$ cat src/rtl/cpu_pkg.sv
// cpu_pkg: shared imem types; IM_ADDR_LEN/IM_DATA_LEN default to 32 when not supplied by the build.
`ifndef IM_ADDR_LEN
`define IM_ADDR_LEN 32
`endif
`ifndef IM_DATA_LEN
`define IM_DATA_LEN 32
`endif
package cpu_pkg;
  typedef enum logic [1:0] {IDLE, OUT0, OUT1} imarb_state_t;
  localparam logic [1:0] IMARB_BAD_XES  = 2'b10;
  localparam logic [1:0] IMARB_BAD_PAGE = 2'b01;
endpackage

$ cat src/rtl/imarb_sel.sv
// imarb_sel: grant select; fixed master-1 priority with starvation override, or round-robin under IMARB_RR_EN.
module imarb_sel (
  input  logic m0_req,
  input  logic m1_req,
  output logic g
`ifdef IMARB_RR_EN
  ,
  input  logic clk,
  input  logic rstn,
  input  logic acc
`else
  ,
  input  logic starve_full
`endif
);
`ifdef IMARB_RR_EN
  logic last_q, last_d;
  // last_q resets to 1 so master 0 wins the first tie
  always_comb last_d = acc ? g : last_q;
  always_ff @(posedge clk or negedge rstn)
    if (!rstn) last_q <= 1'b1;
    else last_q <= last_d;
  assign g = (m0_req & m1_req) ? ~last_q : m1_req;
`else
  assign g = (m0_req & m1_req) ? ~starve_full : m1_req;
`endif
endmodule

$ cat src/rtl/imem_arb.sv
// imem_arb: two-master arbiter for a single-outstanding imem port; IMARB_RR_EN selects round-robin.
module imem_arb
  import cpu_pkg::*;
#(
  parameter int ADDR_W     = `IM_ADDR_LEN,
  parameter int DATA_W     = `IM_DATA_LEN,
  parameter int STARVE_LIM = 4
) (
  input  logic              clk,
  input  logic              rstn,
  input  logic              m0_req,
  input  logic [ADDR_W-1:0] m0_addr,
  output logic              m0_busy,
  output logic              m0_rvalid,
  output logic [DATA_W-1:0] m0_rdata,
  output logic [1:0]        m0_bad,
  input  logic              m1_req,
  input  logic [ADDR_W-1:0] m1_addr,
  output logic              m1_busy,
  output logic              m1_rvalid,
  output logic [DATA_W-1:0] m1_rdata,
  output logic [1:0]        m1_bad,
  output logic              mem_req,
  output logic [ADDR_W-1:0] mem_addr,
  input  logic [DATA_W-1:0] mem_rdata,
  input  logic [1:0]        mem_bad,
  input  logic              mem_busy
);
  logic g, acc;
  imarb_state_t state_q, state_d;
  assign mem_req  = m0_req | m1_req;
  assign mem_addr = g ? m1_addr : m0_addr;
  assign acc      = mem_req & ~mem_busy;
  assign m0_busy  = g | mem_busy;
  assign m1_busy  = ~g | mem_busy;
`ifdef IMARB_RR_EN
  imarb_sel u_sel (.m0_req(m0_req), .m1_req(m1_req), .g(g), .clk(clk), .rstn(rstn), .acc(acc));
`else
  localparam int CW = $clog2(STARVE_LIM + 1);
  logic [CW-1:0] cnt_q, cnt_d;
  // any master-0 accept or idle master 0 forgives the starvation history
  always_comb
    cnt_d = (!m0_req || (acc && !g)) ? '0 :
            (acc && g && cnt_q != CW'(STARVE_LIM)) ? cnt_q + 1'b1 : cnt_q;
  always_ff @(posedge clk or negedge rstn)
    if (!rstn) cnt_q <= '0;
    else cnt_q <= cnt_d;
  imarb_sel u_sel (.m0_req(m0_req), .m1_req(m1_req), .g(g), .starve_full(cnt_q == CW'(STARVE_LIM)));
`endif
  always_comb
    state_d = acc ? (g ? OUT1 : OUT0) : (state_q != IDLE && !mem_busy) ? IDLE : state_q;
  always_ff @(posedge clk or negedge rstn)
    if (!rstn) state_q <= IDLE;
    else state_q <= state_d;
  // responses follow the recorded owner, independent of the current grant
  assign m0_rvalid = (state_q == OUT0) & ~mem_busy;
  assign m1_rvalid = (state_q == OUT1) & ~mem_busy;
  assign m0_rdata  = mem_rdata;
  assign m1_rdata  = mem_rdata;
  assign m0_bad    = m0_rvalid ? mem_bad : 2'b00;
  assign m1_bad    = m1_rvalid ? mem_bad : 2'b00;
endmodule

$ cat config.mk
export PLATFORM = ihp-sg13g2
export DESIGN_NAME = imem_arb
export DESIGN_NICKNAME = d
export VERILOG_FILES = /design/src/rtl/cpu_pkg.sv /design/src/rtl/imarb_sel.sv /design/src/rtl/imem_arb.sv
export SDC_FILE = /design/constraint.sdc
export NUM_CORES = 1
export LEC_CHECK = 0
export BUFFER_PORTS_ARGS = -buffer_cell sg13g2_buf_2
export CAP_MARGIN = 30
export CORE_MARGIN = 22
export CORE_UTILIZATION = 32
export CTS_BUF_LIST = sg13g2_buf_8
export DETAILED_ROUTE_END_ITERATION = 8
export PLACE_DENSITY = 0.89
export SLEW_MARGIN = 0
export SYNTH_ARGS = -nofsm -noshare
export SYNTH_HDL_FRONTEND = slang
export SYNTH_SLANG_ARGS = --single-unit
$ cat constraint.sdc
create_clock -name clk -period 2.9 [get_ports clk]
set_input_delay 0.58 -clock clk [delete_from_list [all_inputs] [get_ports clk]]
set_output_delay 0.58 -clock clk [all_outputs]
set_load 0.02 [all_outputs]
Word level (Yosys, flattened, before mapping)
Cells that the tools add are included.
{"block": "totals", "regBits": 5, "out_inout_bits": 105, "wordCells": 37}
{"block": "classes", "n_addsub": 1, "n_eq_ne": 4, "n_mux": 9, "bitwise": 10, "n_reduce_logical": 11}
{"op": "32-bit two-way mux", "n": 1}
{"op": "2-bit two-way mux", "n": 5}
{"op": "3-bit two-way mux", "n": 2}
{"op": "2-bit nonzero test", "n": 3}
{"op": "1-bit AND", "n": 4}
{"op": "1-bit logical AND", "n": 4}
{"op": "3-bit by 1-bit adder with 3-bit output, second input constant", "n": 1}
{"op": "3-bit == test, second input constant", "n": 1}
{"op": "1-bit zero test", "n": 3}
{"op": "3-bit != test, second input constant", "n": 1}
{"op": "1-bit inverter", "n": 3}
{"op": "1-bit OR", "n": 3}
{"op": "2-bit by 1-bit == test with 1-bit output, second input constant", "n": 1}
{"op": "2-bit == test, second input constant", "n": 1}
{"op": "1-bit logical OR", "n": 1}
{"op": "1-bit two-way mux", "n": 1}

Logic depth before layout (Yosys ltp)
{"block": "logic_depth", "ltp_word": 7, "ltp_mapped": 5, "depth_no_buf": 3}

Modules after synthesis
Synthesis repeated with hierarchy kept, for this count alone.
{"block": "hier_totals", "hier_cells": 142, "hier_area_um2": 1669.2}
{"module": "imem_arb", "instances": 1, "cells_per_inst": 140, "area_each_um2": 1647.4, "seq_area_each_um2": 244.9}
{"module": "imarb_sel", "instances": 1, "cells_per_inst": 2, "area_each_um2": 21.8, "seq_area_each_um2": 0.0}

Least setup slack after synthesis
No wires, ideal clock.
{"block": "synth_timing", "path_kind": "input -> output", "startpoint": "input m0_req", "endpoint": "output mem_addr[10]", "t_arrival_ns": 1.159, "t_required_ns": 2.320, "setup_slack_ns": 1.161, "path_stages": 5, "path_buffers": 2, "cell_sequence": "nand2b_1 -> o21ai_1 -> buf_8 -> buf_16 -> mux2_1"}
{"block": "synth_via", "elab_chain_cells": 3}
{"element": "start, declared", "line_no": "imem_arb.sv:11", "text": "input logic m0_req,"}
{"element": "1-bit AND", "line_no": "imarb_sel.sv:25", "text": "assign g = (m0_req & m1_req) ? ~starve_full : m1_req;"}
{"element": "1-bit two-way mux", "line_no": "imarb_sel.sv:25"}
{"element": "32-bit two-way mux", "line_no": "imem_arb.sv:32", "text": "assign mem_addr = g ? m1_addr : m0_addr;"}
{"element": "end, declared", "line_no": "imem_arb.sv:24", "text": "output logic [ADDR_W-1:0] mem_addr,"}
No other way between the ends.

Worst setup path in the final report
{"block": "layout_timing", "startpoint": "input m0_req", "endpoint": "output mem_addr[28]"}
Same word-level chain as after synthesis.

==> results.yml <==
floorplan:
  die_h_um: 119
  row_count: 19
  nWellTaps: 0
  ioPinCount: 208
  die_w_um: 119
  core_area_mm2: 0.00534
  start_util: 0.333
  die-area_mm2: 0.0141
sta:
  max_freq_ghz: 0.472
  period_needed_ns: 2.12
  setup_viol: 0
  finalMaxSlewViolations: 0
  drv_fanout: 0
  finalCritPeriodShare: 0.731
  grt_setup_unrepaired: "no"
  clock_skew_ns: 0.000486
  hold_viol_final: 0
  setup_slack_ns: 0.779
  maxSlewHeadroom: 0.878
  fin_tns_setup_ns: 0
  worst_slew_pin_slew_ns: 0.307
clock_tree:
  cts_buffers: 3
  ctsResizeCount: 0
  postCtsHoldBufs: 0
  clockBufferDepth: 2
  htree_levels: 1
  clk_pin_slew_ns: 0.02
  cts-root-buf: "buf_8"
  cts_tree: "built"
  cts_setup_buffers: 0
  numClockSinks: 5
  clkLatencyLatePin_ns: 0.12
detailed_routing:
  vias: 943
  drt-metal2-wl_um: 3300
  wl_um: 5840
  wl_metal4_um: 66
  drtIter0Drc: 62
  dr_wl_metal3_um: 2460
  wl_per_cell_um: 30.2
  drt-vias-per-instance: 4.89
  drc_errors: 0
  first_pass_iters: 4
  drtAntennaViolNets: 0
placed_design:
  dp_worst_setup_slack_ns: 0.737
  place_area_mm2: 0.00221
  dp.final_hpwl_um: 5390
  gp_congestion: 0.574
  port_buffers: 111
finish:
  multi_input_area_um2: 889
  drive_gt1_frac: 0.622
  antennaDiodeCount: 0
  layout_commonest_cell: "buf_2"
  mostFrequentLayoutCells: "buf_2 (111), mux2_1 (26), mux2_2 (6), and2_1 (6), buf_1 (6)"
  seq_area_um2: 245
  design_area_mm2: 0.00228
  area_growth_pct: 28.2
  nFillCells: 355
  nets: 297
worst_setup_path:
  startpoint_type: "input pin"
  crit_chain: "buf_2 > nand2b_1 > o21ai_1 > buf_1 > mux2_1 > buf_2"
  rr_worst_depth: 4
  required_ns: 2.32
  path_class: "in2out"
  critPathArrivalTime_ns: 1.54
  crit_top_cell: "buf_2"
  slowest_delay_ns: 0.26
  slowest_stage: "o21ai_1"
  crit_fanout: 8
  crit_path_end_kind: "primary output"
global_routing:
  grt_pass1_vias: 1009
  grt_start_max_net_pins: 9
  grt-ovfl-total: 0
  grt_pass1_wl_um: 7960
  grt_use_total: 0.0537
  antenna_found_initial: 0
synth:
  synth_area_mm2: 0.00178
  netlist-cell-type-count: 21
  avgSynthCellArea_um2: 12.7
  synth_top_flop_cell: "dfrbpq_1"
  ys_seq_area_frac: 0.138
  synth-seq-cells: 5
  ys_warn_count: 1
  syn_nets: 243
  syn_inst: 140
power:
  p_leak_uw: 0.207
  powerDensity_mw_per_mm2: 146
  ir_worst_vdd_mv: 0.717
worst_hold_path:
  holdPathStages: 2
  hold_class: "reg2reg"
run:
  max_cap_violations: 0
run_status:
  status: "complete, no violations"
-- registers in the layout, indices dropped and copies added (netlist names) --
signal	count
cnt_q	3
state_q	2
-- kinds of logic after synthesis --
group                  Yosys count  synth area share
XOR/XNOR                         1           0.00816
AO/OA/AOI/OAI                    9            0.0499
buffers and inverters           72             0.363
multiplexers                    32             0.332
flip-flops                       5             0.138
AND/OR/NAND/NOR                 21             0.109
-- path summary, 6_finish.rpt --
path                                     endpoint  slack (ns)                   start
max                                  mem_addr[28]        0.78                  m0_req
max in group asynchronous  state_q[1]$_DFFE_PN0P_        2.20                    rstn
min in group asynchronous    cnt_q[0]$_DFFE_PN0P_        0.68                    rstn
min reg2reg                state_q[1]$_DFFE_PN0P_        0.31  state_q[1]$_DFFE_PN0P_
min                        state_q[1]$_DFFE_PN0P_        0.31  state_q[1]$_DFFE_PN0P_
max reg2reg                state_q[0]$_DFFE_PN0P_        1.84    cnt_q[1]$_DFFE_PN0P_
-- power by group --
group / internal [µW] / switching [µW]
registers: 97.4 / 2.07
clock network: 76.8 / 24.3
logic: 71.9 / 60.0
total: 246 / 86.4
-- area by class of cell --
type | count | share of cell area
clock inverters | 1 | 0.00238
multi-input cells | 63 | 0.390
flip-flops and latches | 5 | 0.107
inverters | 4 | 0.00954
clock buffers | 3 | 0.0310
repair buffers | 117 | 0.460
-- cell usage after synthesis (all sizes together) (2+ instances only) --
cell type / count / area [µm²]
buf: 68 / 624
nand2: 2 / 14.5
nand3b: 2 / 25.4
nand2b: 3 / 27.2
dfrbpq: 5 / 245
mux2: 32 / 591
o21ai: 3 / 27.2
and2: 6 / 54.4
inv: 4 / 21.8
a21oi: 3 / 27.2
nor3: 2 / 18.1
nor2b: 3 / 27.2
a22oi: 2 / 21.7
-- critical path, delay by kind of cell --
kind                   cells  cell delay, ns
buffers and inverters      3            0.42
AOI/OAI and AO/OA          1            0.26
muxes                      1            0.21
and+or+nand+nor            1            0.05
-- routing by layer --
| metal | global-route usage | share of wire |
|---|---|---|
| Metal2 | 0.138 | 0.57 |
| Metal3 | 0.0818 | 0.42 |
| Metal5 | 0 | 0 |
| Metal4 | 0.00239 | 0.011 |
-- metrics by stage --
| step | utilization | hold WS [ns] | std cells | total power, µW |
|---|---|---|---|---|
| floorplan | - | 0.277 | 140 | 219 |
| global placement | 0.413 | 0.295 | 189 | 232 |
| detailed placement | 0.413 | 0.308 | 189 | 234 |
| CTS | 0.427 | 0.313 | 193 | 336 |
| global route | 0.427 | 0.337 | 193 | 348 |
| finish | 0.427 | 0.312 | 193 | 333 |
Note: power is estimated with default switching activity, not from simulation.
